This design was run with a modified .lib file in place of the original IHP SG13G2 PDK's. Gate delays, capacitances and power were changed (see the excerpt below), so these are not the results of the original IHP SG13G2. The PDK's .lef, .gds and wire RC files are unchanged.

--- src/rtl/fq_meas_if.sv ---
// rtl/fq_meas_if.sv - result handshake bundle between the frequency meter and its consumer
interface fq_meas_if #(
    parameter int CNT_LEN = 8
) ();
    logic [CNT_LEN-1:0] meas_out;
    logic               meas_valid;
    logic               meas_ready;
    logic               meas_lost;

    modport master (
        output meas_out,
        output meas_valid,
        output meas_lost,
        input  meas_ready
    );

    modport slave (
        input  meas_out,
        input  meas_valid,
        input  meas_lost,
        output meas_ready
    );
endinterface

--- src/rtl/fq_meas.sv ---
// rtl/fq_meas.sv - half-period meter: counts clk cycles between sig_in edges, with timeout and lock
module fq_meas #(
    parameter int CNT_LEN     = 8,
    parameter int SYNC_STAGES = 2,
    parameter int LOCK_N      = 4
) (
    input  logic          clk,
    input  logic          rst,
    input  logic          en,
    input  logic          sig_in,
    fq_meas_if.master     m,
    output logic          ovf,
    output logic          lock
);
    typedef enum logic [1:0] {IDLE, ARM, MEAS, TMO} state_t;

    localparam logic [CNT_LEN-1:0] CNT_MAX = '1;
    localparam logic [3:0]         LK_MAX  = 4'(LOCK_N - 1);

    state_t                  state_q, state_d;
    logic [SYNC_STAGES-1:0]  sync_q, sync_d;
    logic                    p_q, p_d;
    logic [CNT_LEN-1:0]      cnt_q, cnt_d;
    logic [CNT_LEN-1:0]      prev_q, prev_d;
    logic                    have_q, have_d;
    logic [3:0]              lk_q, lk_d;
    logic                    ovf_q, ovf_d;
    logic [CNT_LEN-1:0]      out_q, out_d;
    logic                    valid_q, valid_d;
    logic                    lost_q, lost_d;
    logic                    s;
    logic                    edge_det;
    logic                    capture;

    assign s        = sync_q[SYNC_STAGES-1];
    assign edge_det = s ^ p_q;

    always_comb begin
        sync_d  = {sync_q[SYNC_STAGES-2:0], sig_in};
        p_d     = s;
        state_d = state_q;
        cnt_d   = cnt_q;
        prev_d  = prev_q;
        have_d  = have_q;
        lk_d    = lk_q;
        ovf_d   = ovf_q;
        out_d   = out_q;
        valid_d = valid_q;
        lost_d  = 1'b0;
        capture = 1'b0;

        if (!en) begin
            state_d = IDLE;
            cnt_d   = '0;
            ovf_d   = 1'b0;
            lk_d    = '0;
            have_d  = 1'b0;
        end else begin
            unique case (state_q)
                IDLE: state_d = ARM;
                ARM: begin
                    if (edge_det) begin
                        cnt_d   = CNT_LEN'(1);
                        state_d = MEAS;
                    end
                end
                MEAS: begin
                    if (edge_det) begin
                        capture = 1'b1;
                        cnt_d   = CNT_LEN'(1);
                    end else if (cnt_q == CNT_MAX) begin
                        state_d = TMO;
                        ovf_d   = 1'b1;
                        lk_d    = '0;
                        have_d  = 1'b0;
                    end else begin
                        cnt_d = cnt_q + 1'b1;
                    end
                end
                TMO: begin
                    if (edge_det) begin
                        ovf_d   = 1'b0;
                        cnt_d   = CNT_LEN'(1);
                        state_d = MEAS;
                    end
                end
                default: state_d = IDLE;
            endcase
        end

        // Lock tracks runs of identical results; the first result after a restart has nothing to match.
        if (capture) begin
            have_d = 1'b1;
            prev_d = cnt_q;
            if (have_q && (cnt_q == prev_q)) begin
                lk_d = (lk_q == LK_MAX) ? lk_q : lk_q + 4'd1;
            end else begin
                lk_d = '0;
            end
        end

        if (capture) begin
            out_d   = cnt_q;
            valid_d = 1'b1;
            lost_d  = valid_q & ~m.meas_ready;
        end else if (valid_q && m.meas_ready) begin
            valid_d = 1'b0;
        end
    end

    always_ff @(posedge clk) begin
        if (rst) begin
            state_q <= IDLE;
            sync_q  <= '0;
            p_q     <= 1'b0;
            cnt_q   <= '0;
            prev_q  <= '0;
            have_q  <= 1'b0;
            lk_q    <= '0;
            ovf_q   <= 1'b0;
            out_q   <= '0;
            valid_q <= 1'b0;
            lost_q  <= 1'b0;
        end else begin
            state_q <= state_d;
            sync_q  <= sync_d;
            p_q     <= p_d;
            cnt_q   <= cnt_d;
            prev_q  <= prev_d;
            have_q  <= have_d;
            lk_q    <= lk_d;
            ovf_q   <= ovf_d;
            out_q   <= out_d;
            valid_q <= valid_d;
            lost_q  <= lost_d;
        end
    end

    assign m.meas_out   = out_q;
    assign m.meas_valid = valid_q;
    assign m.meas_lost  = lost_q;
    assign ovf          = ovf_q;
    assign lock         = (lk_q == LK_MAX);
endmodule
--- src/flat_wrapper.sv ---
// flat-port wrapper written by rule: the top's interface ports become plain ports
module fq_meas_flat 
#(
    parameter int CNT_LEN     = 8,
    parameter int SYNC_STAGES = 2,
    parameter int LOCK_N      = 4
)
  (clk, rst, en, sig_in, ovf, lock, m_meas_out, m_meas_valid, m_meas_lost, m_meas_ready);
  fq_meas_if #(.CNT_LEN(CNT_LEN)) m_i ();
  input  logic clk;
  input  logic rst;
  input  logic en;
  input  logic sig_in;
  output logic ovf;
  output logic lock;
  output wire logic [$bits(m_i.meas_out)-1:0] m_meas_out;
  output wire logic [$bits(m_i.meas_valid)-1:0] m_meas_valid;
  output wire logic [$bits(m_i.meas_lost)-1:0] m_meas_lost;
  input wire logic [$bits(m_i.meas_ready)-1:0] m_meas_ready;
  assign m_meas_out = m_i.meas_out;
  assign m_meas_valid = m_i.meas_valid;
  assign m_meas_lost = m_i.meas_lost;
  assign m_i.meas_ready = m_meas_ready;
  fq_meas #(.CNT_LEN(CNT_LEN), .SYNC_STAGES(SYNC_STAGES), .LOCK_N(LOCK_N)) u_core (.clk(clk), .rst(rst), .en(en), .sig_in(sig_in), .m(m_i), .ovf(ovf), .lock(lock));
endmodule
--- config.mk ---
export PLATFORM = ihp-sg13g2
export DESIGN_NAME = fq_meas_flat
export DESIGN_NICKNAME = d
export VERILOG_FILES = /design/src/rtl/fq_meas_if.sv /design/src/rtl/fq_meas.sv /design/src/flat_wrapper.sv
export SDC_FILE = /design/constraint.sdc
export NUM_CORES = 1
export LEC_CHECK = 0
export BUFFER_PORTS_ARGS = -buffer_cell sg13g2_buf_2
export CELL_PAD_IN_SITES_DETAIL_PLACEMENT = 2
export CELL_PAD_IN_SITES_GLOBAL_PLACEMENT = 2
export CORE_MARGIN = 20
export CORE_UTILIZATION = 41
export CTS_CLUSTER_DIAMETER = 80
export DETAILED_ROUTE_END_ITERATION = 10
export GPL_ROUTABILITY_DRIVEN = 0
export LIB_FILES = /design/modified/sg13g2_stdcell_typ_1p20V_25C.lib
export PLACE_DENSITY_LB_ADDON = 0.1
export SETUP_SLACK_MARGIN = 0.02
export SLEW_MARGIN = 10
export SYNTH_ARGS = -nofsm -noshare
export SYNTH_HDL_FRONTEND = slang
export SYNTH_SLANG_ARGS = --single-unit
export TNS_END_PERCENT = 50
--- constraint.sdc ---
create_clock -name clk -period 3.1 [get_ports clk]
set_input_delay 0 -clock clk [delete_from_list [all_inputs] [get_ports clk]]
set_output_delay 0 -clock clk [all_outputs]
set_load 0.03 [all_outputs]
--- ihp-sg13g2_excerpts/config.mk ---
# Some lines of ihp-sg13g2/config.mk
# The design's config.mk overrides what is set with ?=.
export DONT_USE_CELLS += \
sg13g2_lgcp_1 \
sg13g2_sighold \
sg13g2_slgcp_1 \
sg13g2_dfrbp_2
export MIN_ROUTING_LAYER    ?= Metal2
export MAX_ROUTING_LAYER    ?= Metal5
--- ihp-sg13g2_excerpts/tech.lef ---
# Some lines of ihp-sg13g2/lef/sg13g2_tech.lef
LAYER Metal2
  TYPE ROUTING ;
  DIRECTION VERTICAL ;
  PITCH 0.48 ;
  WIDTH 0.20 ;
END Metal2
LAYER Metal3
  TYPE ROUTING ;
  DIRECTION HORIZONTAL ;
  PITCH 0.42 ;
  WIDTH 0.20 ;
END Metal3
LAYER Metal4
  TYPE ROUTING ;
  DIRECTION VERTICAL ;
  PITCH 0.48 ;
  WIDTH 0.20 ;
END Metal4
LAYER Metal5
  TYPE ROUTING ;
  DIRECTION HORIZONTAL ;
  PITCH 0.42 ;
  WIDTH 0.20 ;
END Metal5
# Some lines of ihp-sg13g2/lef/sg13g2_stdcell.lef
SITE CoreSite
  CLASS CORE ;
  SIZE 0.48 BY 3.78 ;
END CoreSite
--- ihp-sg13g2_excerpts/setRC.tcl ---
# Some lines of ihp-sg13g2/setRC.tcl
# kohm/um and pF/um, for estimates until the routed wires are extracted.
set_layer_rc -layer Metal2 -resistance 2.53519E-03 -capacitance 1.69121E-04
set_layer_rc -layer Metal3 -resistance 1.54329E-03 -capacitance 1.82832E-04
set_layer_rc -layer Metal4 -resistance 6.31424E-04 -capacitance 1.66454E-04
set_layer_rc -layer Metal5 -resistance 6.84051E-04 -capacitance 8.57431E-05
set_wire_rc -signal -resistance 2.07259E-03 -capacitance 1.73072E-04
set_wire_rc -clock -resistance 2.48603E-03 -capacitance 1.44812E-04
--- ihp-sg13g2_excerpts/modified/cells.lib ---
/* modified .lib (not the original values) */
/* An excerpt, not the whole library; the values are the modified ones that the flow read. Cells:
   for some kinds of gate, the type with the most instances after synthesis of run 1. Some cells of
   the worst setup path after layout of run 1 are included. Delay tables are given for some arcs of
   that path, cut to the rows and columns near its slews and loads. Of an arc's conditions, only
   those that set its delay on the path are kept. Further tables are examples, with their first few
   index points only. Everything else is left out. */
/* /design/modified/sg13g2_stdcell_typ_1p20V_25C.lib (modified) */
library (sg13g2_stdcell_typ_1p20V_25C) {
  delay_model : table_lookup;
  capacitive_load_unit (1,pf);
  leakage_power_unit : "1pW";
  time_unit : "1ns";
  voltage_unit : "1V";
  nom_voltage : 1.2;
  power_lut_template (POWER_7x7ds1) {
    variable_1 : input_transition_time;
    variable_2 : total_output_net_capacitance;
  }
  lu_table_template (TIMING_DELAY_7x7ds1) {
    variable_1 : input_net_transition;
    variable_2 : total_output_net_capacitance;
  }
  power_lut_template (passive_POWER_7x1ds1) {
    variable_1 : input_transition_time;
  }
  cell (sg13g2_a21o_1) {
    area : 12.7008;
    pin (X) {
      direction : "output";
      function : "((A1*A2)+B1)";
      max_capacitance : 0.3;
      timing () {
        related_pin : "B1";
        timing_sense : positive_unate;
        timing_type : combinational;
        when : "(A1 * !A2)";
        cell_rise (TIMING_DELAY_7x7ds1) {
          index_1 ("0.0186, 0.0966, 0.174");
          index_2 ("0.001, 0.0234, 0.039");
          values ( \
            "0.0851592, 0.191883, 0.261551", \
            "0.139987, 0.249223, 0.319108", \
            "0.174202, 0.287195, 0.357109" \
          );
        }
      }
    }
    pin (A1) {
      direction : "input";
      capacitance : 0.00233712;
    }
    pin (A2) {
      direction : "input";
      capacitance : 0.00241431;
    }
    pin (B1) {
      direction : "input";
      capacitance : 0.0022632;
    }
  }
  cell (sg13g2_a21oi_1) {
    area : 9.072;
    cell_leakage_power : 145.386;
    pin (Y) {
      direction : "output";
      function : "!((A1*A2)+B1)";
      max_capacitance : 0.3;
    }
    pin (A1) {
      direction : "input";
      capacitance : 0.00259197;
    }
    pin (A2) {
      direction : "input";
      capacitance : 0.00262256;
    }
    pin (B1) {
      direction : "input";
      capacitance : 0.00247533;
    }
  }
  cell (sg13g2_a21oi_2) {
    area : 14.5152;
    pin (Y) {
      direction : "output";
      function : "!((A1*A2)+B1)";
      max_capacitance : 0.6;
      timing () {
        related_pin : "B1";
        timing_sense : negative_unate;
        timing_type : combinational;
        when : "(A1 * !A2)";
        cell_rise (TIMING_DELAY_7x7ds1) {
          index_1 ("0.0186, 0.0966, 0.174");
          index_2 ("0.001, 0.0468");
          values ( \
            "0.0647207, 0.285289", \
            "0.106347, 0.342019", \
            "0.130682, 0.396599" \
          );
        }
      }
    }
    pin (A1) {
      direction : "input";
      capacitance : 0.00499921;
    }
    pin (A2) {
      direction : "input";
      capacitance : 0.00522904;
    }
    pin (B1) {
      direction : "input";
      capacitance : 0.00485049;
    }
  }
  cell (sg13g2_and4_1) {
    area : 14.5152;
    cell_leakage_power : 353.948;
    pin (X) {
      direction : "output";
      function : "(A*B*C*D)";
      max_capacitance : 0.3;
      timing () {
        related_pin : "A";
        timing_sense : positive_unate;
        timing_type : combinational;
        cell_rise (TIMING_DELAY_7x7ds1) {
          index_1 ("0.0186, 0.0966");
          index_2 ("0.001, 0.0234");
          values ( \
            "0.152469, 0.263511", \
            "0.192772, 0.304733" \
          );
        }
      }
    }
    pin (A) {
      direction : "input";
      capacitance : 0.00187212;
    }
    pin (B) {
      direction : "input";
      capacitance : 0.00197167;
    }
    pin (C) {
      direction : "input";
      capacitance : 0.00196804;
    }
    pin (D) {
      direction : "input";
      capacitance : 0.00197433;
    }
  }
  cell (sg13g2_buf_1) {
    area : 7.2576;
    cell_leakage_power : 135.69;
    pin (X) {
      direction : "output";
      function : "A";
      max_capacitance : 0.3;
      timing () {
        related_pin : "A";
        timing_sense : positive_unate;
        timing_type : combinational;
        cell_rise (TIMING_DELAY_7x7ds1) {
          index_1 ("0.0186, 0.0966, 0.174");
          index_2 ("0.001, 0.0234");
          values ( \
            "0.055665, 0.129153", \
            "0.0929312, 0.167135", \
            "0.116243, 0.191272" \
          );
        }
      }
    }
    pin (A) {
      direction : "input";
      capacitance : 0.00199178;
    }
  }
  cell (sg13g2_dfrbpq_1) {
    area : 48.9888;
    cell_leakage_power : 1225.24;
    pin (Q) {
      direction : "output";
      function : "IQ";
      max_capacitance : 0.3;
      timing () {
        related_pin : "CLK";
        timing_sense : non_unate;
        timing_type : rising_edge;
        cell_rise (TIMING_DELAY_7x7ds1) {
          index_1 ("0.0186, 0.0966");
          index_2 ("0.001, 0.0234");
          values ( \
            "0.261041, 0.369999", \
            "0.323785, 0.433702" \
          );
        }
      }
    }
    pin (CLK) {
      direction : "input";
      capacitance : 0.00276968;
      internal_power () {
        rise_power (passive_POWER_7x1ds1) {
          index_1 ("0.0186, 0.0966, 0.174");
          values ( \
            "0.0199947, 0.0192955, 0.0193433" \
          );
        }
      }
    }
    pin (D) {
      direction : "input";
      capacitance : 0.00141962;
    }
    pin (RESET_B) {
      direction : "input";
      capacitance : 0.00508666;
    }
    ff (IQ,IQN) {
      clear : "RESET_B'";
      clocked_on : "CLK";
      next_state : "D";
    }
  }
  cell (sg13g2_inv_1) {
    area : 5.4432;
    cell_leakage_power : 134.827;
    pin (Y) {
      direction : "output";
      function : "!(A)";
      max_capacitance : 0.3;
      timing () {
        related_pin : "A";
        timing_sense : negative_unate;
        timing_type : combinational;
        cell_rise (TIMING_DELAY_7x7ds1) {
          index_1 ("0.0186, 0.0966, 0.174");
          index_2 ("0.001, 0.0234");
          values ( \
            "0.0207703, 0.0857459", \
            "0.0402317, 0.128653", \
            "0.0499539, 0.16264" \
          );
        }
      }
    }
    pin (A) {
      direction : "input";
      capacitance : 0.00194987;
    }
  }
  cell (sg13g2_nand2_1) {
    area : 7.2576;
    cell_leakage_power : 103.182;
    pin (Y) {
      direction : "output";
      function : "!(A*B)";
      max_capacitance : 0.3;
      internal_power () {
        related_pin : "B";
        rise_power (POWER_7x7ds1) {
          index_1 ("0.0186, 0.0966, 0.174");
          index_2 ("0.001, 0.0234, 0.039");
          values ( \
            "0.00266623, 0.00286789, 0.00283415", \
            "0.00245771, 0.00268182, 0.00268893", \
            "0.00261673, 0.00259753, 0.00264826" \
          );
        }
      }
    }
    pin (A) {
      direction : "input";
      capacitance : 0.00204901;
    }
    pin (B) {
      direction : "input";
      capacitance : 0.00211447;
    }
  }
  cell (sg13g2_nand3_1) {
    area : 9.072;
    pin (Y) {
      direction : "output";
      function : "!(A*B*C)";
      max_capacitance : 0.3;
      timing () {
        related_pin : "A";
        timing_sense : negative_unate;
        timing_type : combinational;
        cell_fall (TIMING_DELAY_7x7ds1) {
          index_1 ("0.3294, 0.6408, 1.263");
          index_2 ("0.001, 0.0234, 0.039");
          values ( \
            "0.0994943, 0.28631, 0.382834", \
            "0.12958, 0.369554, 0.485081", \
            "0.172634, 0.48936, 0.63694" \
          );
        }
      }
    }
    pin (A) {
      direction : "input";
      capacitance : 0.00204464;
    }
    pin (B) {
      direction : "input";
      capacitance : 0.00213674;
    }
    pin (C) {
      direction : "input";
      capacitance : 0.00211521;
    }
  }
  cell (sg13g2_nor2b_1) {
    area : 9.072;
    cell_leakage_power : 205.808;
    pin (Y) {
      direction : "output";
      function : "!(A+!B_N)";
      max_capacitance : 0.3;
      timing () {
        related_pin : "A";
        timing_sense : negative_unate;
        timing_type : combinational;
        cell_rise (TIMING_DELAY_7x7ds1) {
          index_1 ("0.0186, 0.0966, 0.174");
          index_2 ("0.001, 0.0234");
          values ( \
            "0.0335559, 0.159684", \
            "0.0553414, 0.193192", \
            "0.0670855, 0.224962" \
          );
        }
      }
    }
    pin (A) {
      direction : "input";
      capacitance : 0.00280654;
    }
    pin (B_N) {
      direction : "input";
      capacitance : 0.00217529;
    }
  }
  cell (sg13g2_o21ai_1) {
    area : 9.072;
    cell_leakage_power : 173.497;
    pin (Y) {
      direction : "output";
      function : "!((A1+A2)*B1)";
      max_capacitance : 0.3;
      timing () {
        related_pin : "A1";
        timing_sense : negative_unate;
        timing_type : combinational;
        cell_rise (TIMING_DELAY_7x7ds1) {
          index_1 ("0.0186, 0.0966");
          index_2 ("0.001, 0.0234");
          values ( \
            "0.118309, 0.39582", \
            "0.168766, 0.453177" \
          );
        }
      }
      internal_power () {
        related_pin : "B1";
        rise_power (POWER_7x7ds1) {
          index_1 ("0.0186, 0.0966, 0.174");
          index_2 ("0.001, 0.0234");
          values ( \
            "0.00181245, 0.00236207", \
            "0.00164831, 0.00210947", \
            "0.001807, 0.00195466" \
          );
        }
      }
    }
    pin (A1) {
      direction : "input";
      capacitance : 0.00337155;
    }
    pin (A2) {
      direction : "input";
      capacitance : 0.0033406;
    }
    pin (B1) {
      direction : "input";
      capacitance : 0.00320963;
    }
  }
  cell (sg13g2_or2_1) {
    area : 9.072;
    cell_leakage_power : 214.854;
    pin (X) {
      direction : "output";
      function : "(A+B)";
      max_capacitance : 0.3;
    }
    pin (A) {
      direction : "input";
      capacitance : 0.00229594;
    }
    pin (B) {
      direction : "input";
      capacitance : 0.00213632;
    }
  }
  cell (sg13g2_or4_1) {
    area : 14.5152;
    pin (X) {
      direction : "output";
      function : "(A+B+C+D)";
      max_capacitance : 0.3;
      timing () {
        related_pin : "A";
        timing_sense : positive_unate;
        timing_type : combinational;
        cell_fall (TIMING_DELAY_7x7ds1) {
          index_1 ("0.0966, 0.174, 0.3294");
          index_2 ("0.001, 0.0234, 0.039");
          values ( \
            "0.374018, 0.527043, 0.600579", \
            "0.407262, 0.561389, 0.634306", \
            "0.456854, 0.61477, 0.688957" \
          );
        }
      }
    }
    pin (A) {
      direction : "input";
      capacitance : 0.0024067;
    }
    pin (B) {
      direction : "input";
      capacitance : 0.00232235;
    }
    pin (C) {
      direction : "input";
      capacitance : 0.00229188;
    }
    pin (D) {
      direction : "input";
      capacitance : 0.00221553;
    }
  }
  cell (sg13g2_tiehi) {
    area : 7.2576;
    cell_leakage_power : 80.7119;
    pin (L_HI) {
      direction : "output";
      function : "1";
    }
  }
  cell (sg13g2_xnor2_1) {
    area : 14.5152;
    cell_leakage_power : 340.842;
    pin (Y) {
      direction : "output";
      function : "!(A^B)";
      max_capacitance : 0.3;
    }
    pin (A) {
      direction : "input";
      capacitance : 0.0047223;
    }
    pin (B) {
      direction : "input";
      capacitance : 0.00427418;
    }
  }
  cell (sg13g2_xor2_1) {
    area : 14.5152;
    pin (X) {
      direction : "output";
      function : "(A^B)";
      max_capacitance : 0.3;
      timing () {
        related_pin : "A";
        timing_sense : positive_unate;
        timing_type : combinational;
        when : "!B";
        cell_rise (TIMING_DELAY_7x7ds1) {
          index_1 ("0.0966, 0.174");
          index_2 ("0.001, 0.0234, 0.039, 0.0648");
          values ( \
            "0.1424, 0.316796, 0.43558, 0.630906", \
            "0.175032, 0.3486, 0.467151, 0.662687" \
          );
        }
      }
    }
    pin (A) {
      direction : "input";
      capacitance : 0.00482603;
    }
    pin (B) {
      direction : "input";
      capacitance : 0.00431391;
    }
  }
}
# results with the modified .lib
**Word-level counts from Yosys, hierarchy flattened**

Index checks and enable logic that the tools add are counted.

- Logic and storage cells: 75
- Output and inout bits: 12
- Bits in registers: 29
- Bits of input ports: 5

- Mux-type cells: 29
- Reduce and logical (&&, ||, !) cells: 14
- Add/sub/neg operators: 2
- Eq/ne operators: 15
- Bitwise gates (word level): 5

Operators with widths:

| cell | number |
|---|---|
| $mux W4 | 7 |
| $mux W8 | 3 |
| $pmux W8 S2 | 1 |
| $mux W1 | 13 |
| $reduce_and A3 Y1 | 3 |
| $add A8 B1 Y8 const B | 1 |
| $eq A8 B8 Y1 | 1 |
| $eq A8 B8 Y1 const B | 1 |
| $reduce_and A4 Y1 | 2 |
| $mux W2 | 3 |
| $ne A2 B1 Y1 const B | 3 |
| $ne A3 B1 Y1 const B | 2 |
| $ne A3 B3 Y1 const B | 2 |
| $pmux W2 S3 | 1 |
| $reduce_bool A2 Y1 | 3 |
| $reduce_or A2 Y1 | 3 |
| $add A4 B1 Y4 const B | 1 |
| $eq A2 B2 Y1 const B | 2 |
| $eq A4 B2 Y1 const B | 1 |
| $ne A3 B2 Y1 const B | 1 |
| $not A1 Y1 | 3 |
| $eq A2 B1 Y1 const B | 1 |
| $logic_and A1 B1 Y1 | 2 |
| $logic_not A2 Y1 | 1 |
| other kinds (4) | 4 |

**Longest topological paths before layout**

Gate-level depths: netlist of run 1.

- Word-level depth: 6
- Depth in mapped cells: 7
- Depth with buffers taken out: 6

**Least setup slack after synthesis of run 1**

Ideal clock, no wire load.

- Kind: register to register
- Start: reg u_core.sync_q[1]
- End: reg u_core.lk_q[2]
- Period minus slack after synthesis: 1.594 ns
- Data required time: 2.896 ns
- Arrival time: 1.389 ns
- Cell stages (with the launch flop): 6
- Path slack: 1.506 ns
- Library setup time: 0.204 ns
- Path buffers: 0
- Cell sequence: dfrbpq_1 xor2_1 nand3_1 or4_1 a21oi_2 a21o_1

- Longest elaborated chain between the ends: 6
- Elaborated cells on any way between the ends: 10
- Classes of those cells: 4 x eq/ne; 4 x mux; 1 x bitwise; 1 x reduce/logical

Ends and longest elaborated chain:

| item | line | text |
|---|---|---|
| start, declared | fq_meas.sv:21 | `logic [SYNC_STAGES-1:0] sync_q, sync_d;` |
| start signal, assigned | fq_meas.sv:126 | `sync_q <= sync_d;` |
| $xor A1 B1 Y1 * | fq_meas.sv:36 | `assign edge_det = s ^ p_q;` |
| $mux W1 | fq_meas.sv:68 | `if (edge_det) begin` |
| $mux W1 | fq_meas.sv:59 | `unique case (state_q)` |
| $mux W1 | fq_meas.sv:52 | `if (!en) begin` |
| $ne A3 B3 Y1 (no source line) / $ne A3 B1 Y1 (equally long branches) | -- |  |
| $reduce_and A4 Y1 (no source line) | -- |  |
| end signal, assigned | fq_meas.sv:131 | `lk_q <= lk_d;` |
| end, declared | fq_meas.sv:26 | `logic [3:0] lk_q, lk_d;` |

Mark *: on every way between the ends. The rest lies on a longest branch, timed or not.
A chain may end at the register's enable or synchronous reset.

**Worst setup path after layout of run 1**

Ends and elaborated chain as after synthesis.

**Cells and area after synthesis of run 1, for the excerpt's cell types**

Instances and area:

| cell type | number | area of all instances (um2) |
|---|---|---|
| dfrbpq_1 | 29 | 1420.7 |
| nand2_1 | 29 | 210.5 |
| o21ai_1 | 16 | 145.2 |
| a21oi_1 | 15 | 136.1 |
| inv_1 | 11 | 59.9 |
| xnor2_1 | 9 | 130.6 |
| nand3_1 | 9 | 81.6 |
| nor2b_1 | 6 | 54.4 |
| buf_1 | 4 | 29.0 |
| xor2_1 | 3 | 43.5 |
| a21o_1 | 3 | 38.1 |
| or2_1 | 2 | 18.1 |
| a21oi_2 | 1 | 14.5 |
| and4_1 | 1 | 14.5 |
| or4_1 | 1 | 14.5 |
| tiehi | 1 | 7.3 |
| types not in the excerpt (11) | 26 | 263.0 |
| total | 166 | 2681.6 |

**Cell delays on the worst setup path of the routed design of run 1**

Extracted parasitics: loads include the wires, and delays are computed at the effective capacitance, not at the whole load.

- Kind: register to register
- Launch clock arrival: 0.2484 ns

Arcs:

| cell type | pins | edges | input wire delay (ns) | input transition (ns) | fanout | load capacitance (pF) | cell delay (ns) |
|---|---|---|---|---|---|---|---|
| dfrbpq_1 | CLK -> Q | rise -> rise | 0.0000 | 0.0419 | 3 | 0.0168 | 0.3570 |
| xor2_1 | A -> X | rise -> rise | 0.0002 | 0.1275 | 8 | 0.0303 | 0.3816 |
| nand3_1 | A -> Y | rise -> fall | 0.0002 | 0.3558 | 3 | 0.0116 | 0.1930 |
| or4_1 | A -> X | fall -> fall | 0.0001 | 0.1542 | 2 | 0.0108 | 0.4659 |
| a21oi_2 | B1 -> Y | fall -> rise | 0.0000 | 0.1163 | 1 | 0.0031 | 0.1238 |
| a21o_1 | B1 -> X | rise -> rise | 0.0000 | 0.0891 | 1 | 0.0034 | 0.1462 |

- Arrival time: 1.9165 ns
- Data required time: 3.1457 ns
- Path slack: 1.2293 ns

# results with the modified .lib
==> results of run 1 <==
worst max-delay path by stage:
stage,startpoint,to,cells after the start
finish,u_core.sync_q[1],u_core.lk_q[2],5
global route,u_core.cnt_q[2],u_core.cnt_q[6],6
CTS,u_core.sync_q[1],u_core.lk_q[2],5
detailed placement,u_core.sync_q[1],u_core.lk_q[2],5
global placement,u_core.sync_q[1],u_core.lk_q[2],5
floorplan,u_core.sync_q[1],u_core.lk_q[2],5
stage by stage:
stage	hold slack (ns)	util	total power [mW]	std cells
finish	0.0353	0.532	1.24	225
global route	0.0195	0.532	1.27	225
CTS	0.0246	0.532	1.25	225
detailed placement	0.193	0.498	0.953	211
global placement	0.182	0.498	0.952	211
floorplan	0.0899	-	0.946	194
final cells by class:
| type | count | share of cell area |
|---|---|---|
| Multi-Input combinational cell | 120 | 0.356 |
| Tie cell | 29 | 0.0649 |
| Timing Repair Buffer | 24 | 0.0683 |
| Clock buffer | 12 | 0.0537 |
| Sequential cell | 29 | 0.438 |
| Inverter | 11 | 0.0185 |
timing repair:
| action | CTS | global route |
|---|---|---|
| endpoints found under the hold margin | 2 | 0 |
| setup endpoints to repair | 0 | 0 |
| hold buffers | 2 | 0 |
| setup buffers | 0 | 0 |
registers in the layout (all words and copies together), names as in the netlist:
signal               flops
u_core.have_q            1
u_core.m.meas_lost       1
u_core.sync_q            2
u_core.m.meas_valid      1
u_core.p_q               1
u_core.ovf               1
u_core.cnt_q             8
u_core.state_q           2
u_core.prev_q            8
u_core.lk_q              4
cells by family after synthesis:
group           after synthesis
compound gates               39
buf+inv                      16
simple gates                 69
other cells                   1
xor+xnor                     12
flops                        29
power groups by stage:
stage	clock network (mW)	logic, mW	registers (mW)
6_report	0.299	0.0233	0.921
5_1_grt	0.329	0.0260	0.920
4_1_cts	0.307	0.0226	0.921
3_5_place_dp	0	0.0202	0.932
3_3_place_gp	0	0.0198	0.932
2_1_floorplan	0	0.0140	0.932
critical path, delay by kind of cell, from the launching register on:
kind,cells,cell delay [ns]
flip-flops,1,0.36
AO/OA/AOI/OAI,2,0.27
XOR/XNOR,1,0.38
AND/OR/NAND/NOR,2,0.66
layout by cell type, fill, tap and decap left out, types with 3 or more instances in the layout:
| master | netlist | routed |
|---|---|---|
| inv_1 | 11 | 11 |
| buf_4 | 0 | 12 |
| a22oi_1 | 3 | 3 |
| tiehi | 1 | 29 |
| buf_1 | 4 | 6 |
| nand3b_1 | 3 | 3 |
| a21oi_1 | 15 | 15 |
| nand4_1 | 3 | 3 |
| nand2_1 | 29 | 29 |
| o21ai_1 | 16 | 16 |
| buf_2 | 1 | 16 |
| a21o_1 | 3 | 3 |
| nor3_1 | 5 | 5 |
| nor2b_1 | 6 | 6 |
| xor2_1 | 3 | 3 |
| xnor2_1 | 9 | 9 |
| dfrbpq_1 | 29 | 29 |
| nor2_1 | 5 | 5 |
| nand3_1 | 9 | 9 |
metal layers:
layer / up-vias / wire length (um) / GRT usage
Metal1: 684 / - / -
Metal2: 555 / 3070 / 0.148
Metal3: 6 / 2240 / 0.0873
Metal4: 0 / 37 / 0
Metal5: - / 0 / 0
==> metrics.md, run 1 <==
| Metric | Value |
|---|---|
| Syn avg cell area | 16.2 um^2 |
| Vias in the first global route | around 1400 |
| Row count | 20 |
| Antenna Nets Post-Route | 0 |
| Fill cells | around 400 |
| CP endpoint kind | register |
| Worst-path clk slew | about 0.040 ns |
| Syn Inst Count | 166 |
| Synth cell types | 27 |
| Reg2reg end | u_core.lk_q[2] |
| I/O pin cnt | 17 |
| Net Sw Frac | 0.0865 |
| Register area | 0.00142 mm^2 |
| Detailed-route via count | 1245 |
| Setup ws final | 1.23 ns |
| Seq pwr share | 0.741 |
| Hold path endpoint | u_core.have_q |
| Fin crit share | 0.603 |
| Synth top area share | 0.530 |
| First DRT Iteration DRCs | 31 |
| Max-fanout violation count | 0 |
| DIE AREA | 0.0146 mm^2 |
| Global-route wire length before repair | 8.81 mm |
| Highest clock rate | 0.535 GHz |
| Largest net degree at the start of global routing | 9 |
| Ys Warns | 1 |
| CTS H-tree depth | 3 |
| Commonest cells post-synth | dfrbpq_1 (29), nand2_1 (29), o21ai_1 (16), a21oi_1 (15), inv_1 (11) |
| Area contributors post-synth | dfrbpq_1 (53%), nand2_1 (7.8%), o21ai_1 (5.4%) |
| Area growth syn-to-layout | 20.9% |
| Final wirelength | around 5.4 mm |
| Sequential fraction of the synthesis area | 0.530 |
| Share of layout cells above drive strength 1 | 0.129 |
| Pre-CTS setup slack | ~1.3 ns |
| Simple-Gate Fraction of Synth Area | 0.224 |
| Setup-failing EPs final | 0 |
| Xor/xnor share of the synthesized area | 0.0650 |
| Clock Latency Late Sink | about 0.25 ns |
| Total gr overflow | 0 |
| Die W | 121 um |
| Comb pwr share | 0.019 |
| Crit-path cells | xor2_1 -> nand3_1 -> or4_1 -> a21oi_2 -> a21o_1 |
| Die Ht | 121 um |
| Sum Neg Setup Slack | 0 ns |
| Clk_skew | 0.00358 ns |
| Reg2reg setup slack | 1.23 ns |
| Initial core utilization | 0.440 |
| Clock share of power | 0.240 |
| CP max stage delay | approximately 0.47 ns |
| Main synth FF type | dfrbpq_1 |
| Initial antenna violation count | 0 |
| Main combinational cell family by area after synthesis | simple AND/OR/NAND/NOR gates |
| RSZ-0062 raised after global routing | false |
| Tap cells | 0 |
| Hold Vio Cnt, Final | 0 |
| Synth Register Bits | 29 |
| Largest area contributor in the netlist | dfrbpq_1 |
| Setup CP Type | register to register |
| Clk buf depth | 2 |
| Hold Path Depth | 3 |
| Critical path data arrival time | 1.92 ns |
| Root buf cell | buf_4 |
| Num CTS Buffers | 9 |
| Mux share of post-synthesis cell area | 0 |
| Post-CTS resize count | 0 |
| Outcome | complete, no violations |
| Min-delay src | en |
| Routed vias/inst | 5.53 |
| Final instance area | 0.00324 mm^2 |
| Hold/Removal Path Class | input pin to register |
| Sw power | 108 uW |
| Setup crit start kind | register |
| Worst vdd ir | 3190 uV |
| Critical-path maximum fanout | 8 |
| CP max-delay cell | or4_1 |
| Slew headroom | 0.858 |
| Crit path time final | 1.87 ns |
| Core Area | 0.00610 mm^2 |
| Slew at the pin with the worst max-slew slack | roughly 0.36 ns |
| Critical R2R Launch | u_core.sync_q[1] |
| CP Data Required Time | 3.15 ns |
| Leak Pwr | 267 nW |
| Post-DP Area | between 0.003 and 0.004 mm^2 |
| Post-Syn Area | ~0.0027 mm^2 |
| Diode count | 0 |
| GRT Overall Usage | 0.0570 |
| Slew Limit Fails | 0 |
| Max Cap Viol | 0 |
| Drt drc | 0 |
| Final nets | 229 |
| Buffers added on ports | 16 |
| Compound-cell area share of the yosys netlist | 0.142 |
| Pint | approximately 1.1 mW |
| Multi-input gate area in the final layout | approximately 0.0012 mm^2 |
| FF-to-FF path depth | 5 |
| Post-detail-place hpwl | 4.20 mm |
| CTS tree | done |
| PD cells | 383 mW/mm^2 |
| Routed length per instance | 23.8 um |
| Drt pass-1 iters | 4 |
| # clock sinks | 29 |
Note: power is estimated with default switching activity, not from simulation.
==> run 2, diff against run 1 <==
CORE_UTILIZATION = 35   (was 41)
clock period = 1.7 ns   (was 3.1 ns; I/O delays follow)
# results with the modified .lib
==> run 2 against run 1 <==
  * Clock-buffer cell count stayed put
  * Maximum frequency is 11% higher
  * Via count is 8.3% higher
  * Worst hold slack better by 0.020 ns
  * Clock skew hardly changed
  * Total power is 84% higher
  * Combinational power is 120% higher
==> metrics.md, run 2 (synthesis gave the netlist of run 1 again) <==
| Metric | Value |
|---|---|
| Outcome | complete, no violations |
| Setup CP Type | register to register |
| Hold/Removal Path Class | input pin to register |
| Slew at the pin with the worst max-slew slack | 0.278 ns (-0.0776 ns) |
| Critical R2R Launch | u_core.cnt_q[2] |
| I/O pin cnt | 17 (unchanged) |
| PD cells | 660 mW/mm^2 (+72%) |
| Initial core utilization | 0.369 (-0.0708) |
| Worst vdd ir | 3910 uV (+22%) |
| Root buf cell | buf_4 |
| Clk buf depth | 2 (unchanged) |
| Delay-heaviest family, CP | compound AO/OA/AOI/OAI gates |
| Fin crit share | 0.992 (+0.388) |
| Seq pwr share | 0.734 (-0.007) |
| RSZ-0062 raised after global routing | true |
| Clock share of power | 0.243 (+0.003) |
| Routed Metal2 length | 3.69 mm (+20%) |
| Die W | 128 um (+5.5%) |
| Crit path time final | 1.69 ns (-0.185 ns) |
| Clk_skew | 0.00369 ns (+0.000104 ns) |
| Buf/Inv on CP | 2 (+2) |
| CTS tree | done |
| Critical path data arrival time | 1.74 ns (-0.18 ns) |
| WL Metal3 | 2.37 mm (+5.7%) |
| Worst Hold Margin | 0.0556 ns (+0.0203 ns) |
| Vias in the first global route | 1425 (+1.3%) |
| Row count | 22 (+10%) |
| Clock Latency Late Sink | 0.25 ns (about the same) |
| Commonest non-fill, non-tap cell in the layout | tiehi |
| Setup-failing EPs final | 0 (unchanged) |
| First DRT Iteration DRCs | 87 (+180%) |
| Setup crit start kind | register |
| CP Data Required Time | 1.76 ns (-1.39 ns) |
| CTS H-tree depth | 3 (unchanged) |
| Min-delay src | en |
| Routed length per instance | 24.4 um (+2.6%) |
| Biggest regs | u_core.cnt_q: 8 flops, u_core.prev_q: 8 flops, u_core.lk_q: 4 flops |
| Sw power | 210 uW (+95%) |
| GRT Overall Usage | 0.0552 (-0.00179) |
| Share of layout cells above drive strength 1 | 0.167 (+0.0384) |
| Slew Limit Fails | 0 (unchanged) |
| Final wirelength | 6.12 mm (+14%) |
| Diode count | 0 (unchanged) |
| Detailed-route via count | 1348 (+8.3%) |
| Post-DP Area | 0.00312 mm^2 (+2.7%) |
| Drt drc | 0 (unchanged) |
| Max-fanout violation count | 0 (unchanged) |
| Critical-path maximum fanout | 4 (-4) |
| Global-route wire length before repair | 9.45 mm (+7.2%) |
| Routed length on Metal4 | 63 um (+70%) |
| Non-Filler Instances | 251 (+12%) |
| Die Ht | 128 um (+5.5%) |
| CP max-delay cell | dfrbpq_2 |
| Final instance area | 0.00347 mm^2 (+6.9%) |
| Comb pwr share | 0.022 (+0.003) |
| Max Cap Viol | 0 (unchanged) |
| Slew headroom | 0.889 (+0.0309) |
| Area growth syn-to-layout | 29.2% |
| Worst-path clk slew | 0.04 ns (about the same) |
| Routed vias/inst | 5.37 (-2.9%) |
| Drt pass-1 iters | 4 (unchanged) |
| Fill cells | 491 (+20%) |
| Placed cells | 222 (+5.2%) |
| Final nets | 255 (+11%) |
| Net Sw Frac | 0.0918 (+0.00529) |
| Largest net degree at the start of global routing | 9 (unchanged) |
| Tap cells | 0 (unchanged) |
| Total power | 2.29 mW (+84%) |
| Crit. Startpoint | u_core.cnt_q[2] |
| Highest clock rate | 0.593 GHz (+11%) |
| Initial antenna violation count | 0 (unchanged) |
| Post-detail-place hpwl | 4.58 mm (+8.9%) |
| Sum Neg Setup Slack | 0 ns (unchanged) |
| Num CTS Buffers | 9 (unchanged) |
| Register area | 0.00143 mm^2 (+0.89%) |
| Buffers added on ports | 16 (unchanged) |
| Commonest non-fill, non-tap cells in the layout | tiehi (29), nand2_1 (28), buf_1 (28) |
| Util after Layout | 0.477 (-0.0548) |
| Multi-input gate area in the final layout | 0.00116 mm^2 (+0.47%) |
| Pre-CTS setup slack | -0.0914 ns (-1.36 ns) |
| # clock sinks | 29 (unchanged) |
| DIE AREA | 0.0163 mm^2 (+11%) |
| Hold Vio Cnt, Final | 0 (unchanged) |
| Antenna Nets Post-Route | 0 (unchanged) |
| Total gr overflow | 0 (unchanged) |
| CP max stage delay | 0.36 ns (-0.11 ns) |
| Core Area | 0.00726 mm^2 (+19%) |
| CP endpoint kind | register |
| Crit-path cells | nand4_1 -> buf_1 -> o21ai_1 -> nand3_1 -> buf_1 -> o21ai_1 -> a21o_1 |
| Pint | 2.08 mW (+83%) |
| Setup ws final | 0.0143 ns (-1.21 ns) |
| Leak Pwr | 353 nW (+32%) |
## run 2: cell types whose count changed in the layout (fill, tap and decap cells not counted), sizes merged
cell,delta
buf,+25
dlygate4sd3,+1
## run 2: repair_timing
| action | in CTS | in global routing |
|---|---|---|
| pin swaps | 3 | 11 |
| resized for setup | 0 | 10 |
| hold buffers | 3 | 0 |
| setup buffers | 3 | 11 |
| endpoints found under the setup margin | 4 | 13 |
| hold endpoints to repair | 5 | 0 |
## run 2: area by class of cell
class / instances / area share
tie: 29 / 0.0607
timing repair buffer: 50 / 0.123
inverter: 11 / 0.0178
clock buffer: 12 / 0.0503
multi-input combinational: 120 / 0.335
sequential: 29 / 0.414
## run 2: worst reg2reg max path, stage by stage, from the launching register on
cell and delay [ns]:
dfrbpq_2 0.36, nand4_1 0.19, buf_1 0.15, o21ai_1 0.17, nand3_1 0.17, buf_1 0.13
o21ai_1 0.08, a21o_1 0.25
## run 2: worst paths after layout
kind                            to  slack (ns)  depth (start not counted)
setup / recovery   u_core.cnt_q[4]        0.01                          7
hold / removal     u_core.cnt_q[7]        0.06                          3
setup reg to reg   u_core.cnt_q[4]        0.01                          7
hold reg to reg   u_core.sync_q[1]        0.41                          1
## run 2: metal layers
layer	global-route usage	share of wire
Metal4	0	0.010
Metal3	0.0784	0.39
Metal5	0	0
Metal2	0.152	0.60
## run 2: power by group through the flow
| stage | Combinational [mW] | Clock, mW | Sequential [mW] |
|---|---|---|---|
| detailed placement | 0.0403 | 0 | 1.70 |
| finish | 0.0512 | 0.557 | 1.68 |
| global placement | 0.0392 | 0 | 1.70 |
| floorplan | 0.0256 | 0 | 1.70 |
| CTS | 0.0463 | 0.570 | 1.68 |
| global route | 0.0569 | 0.598 | 1.68 |
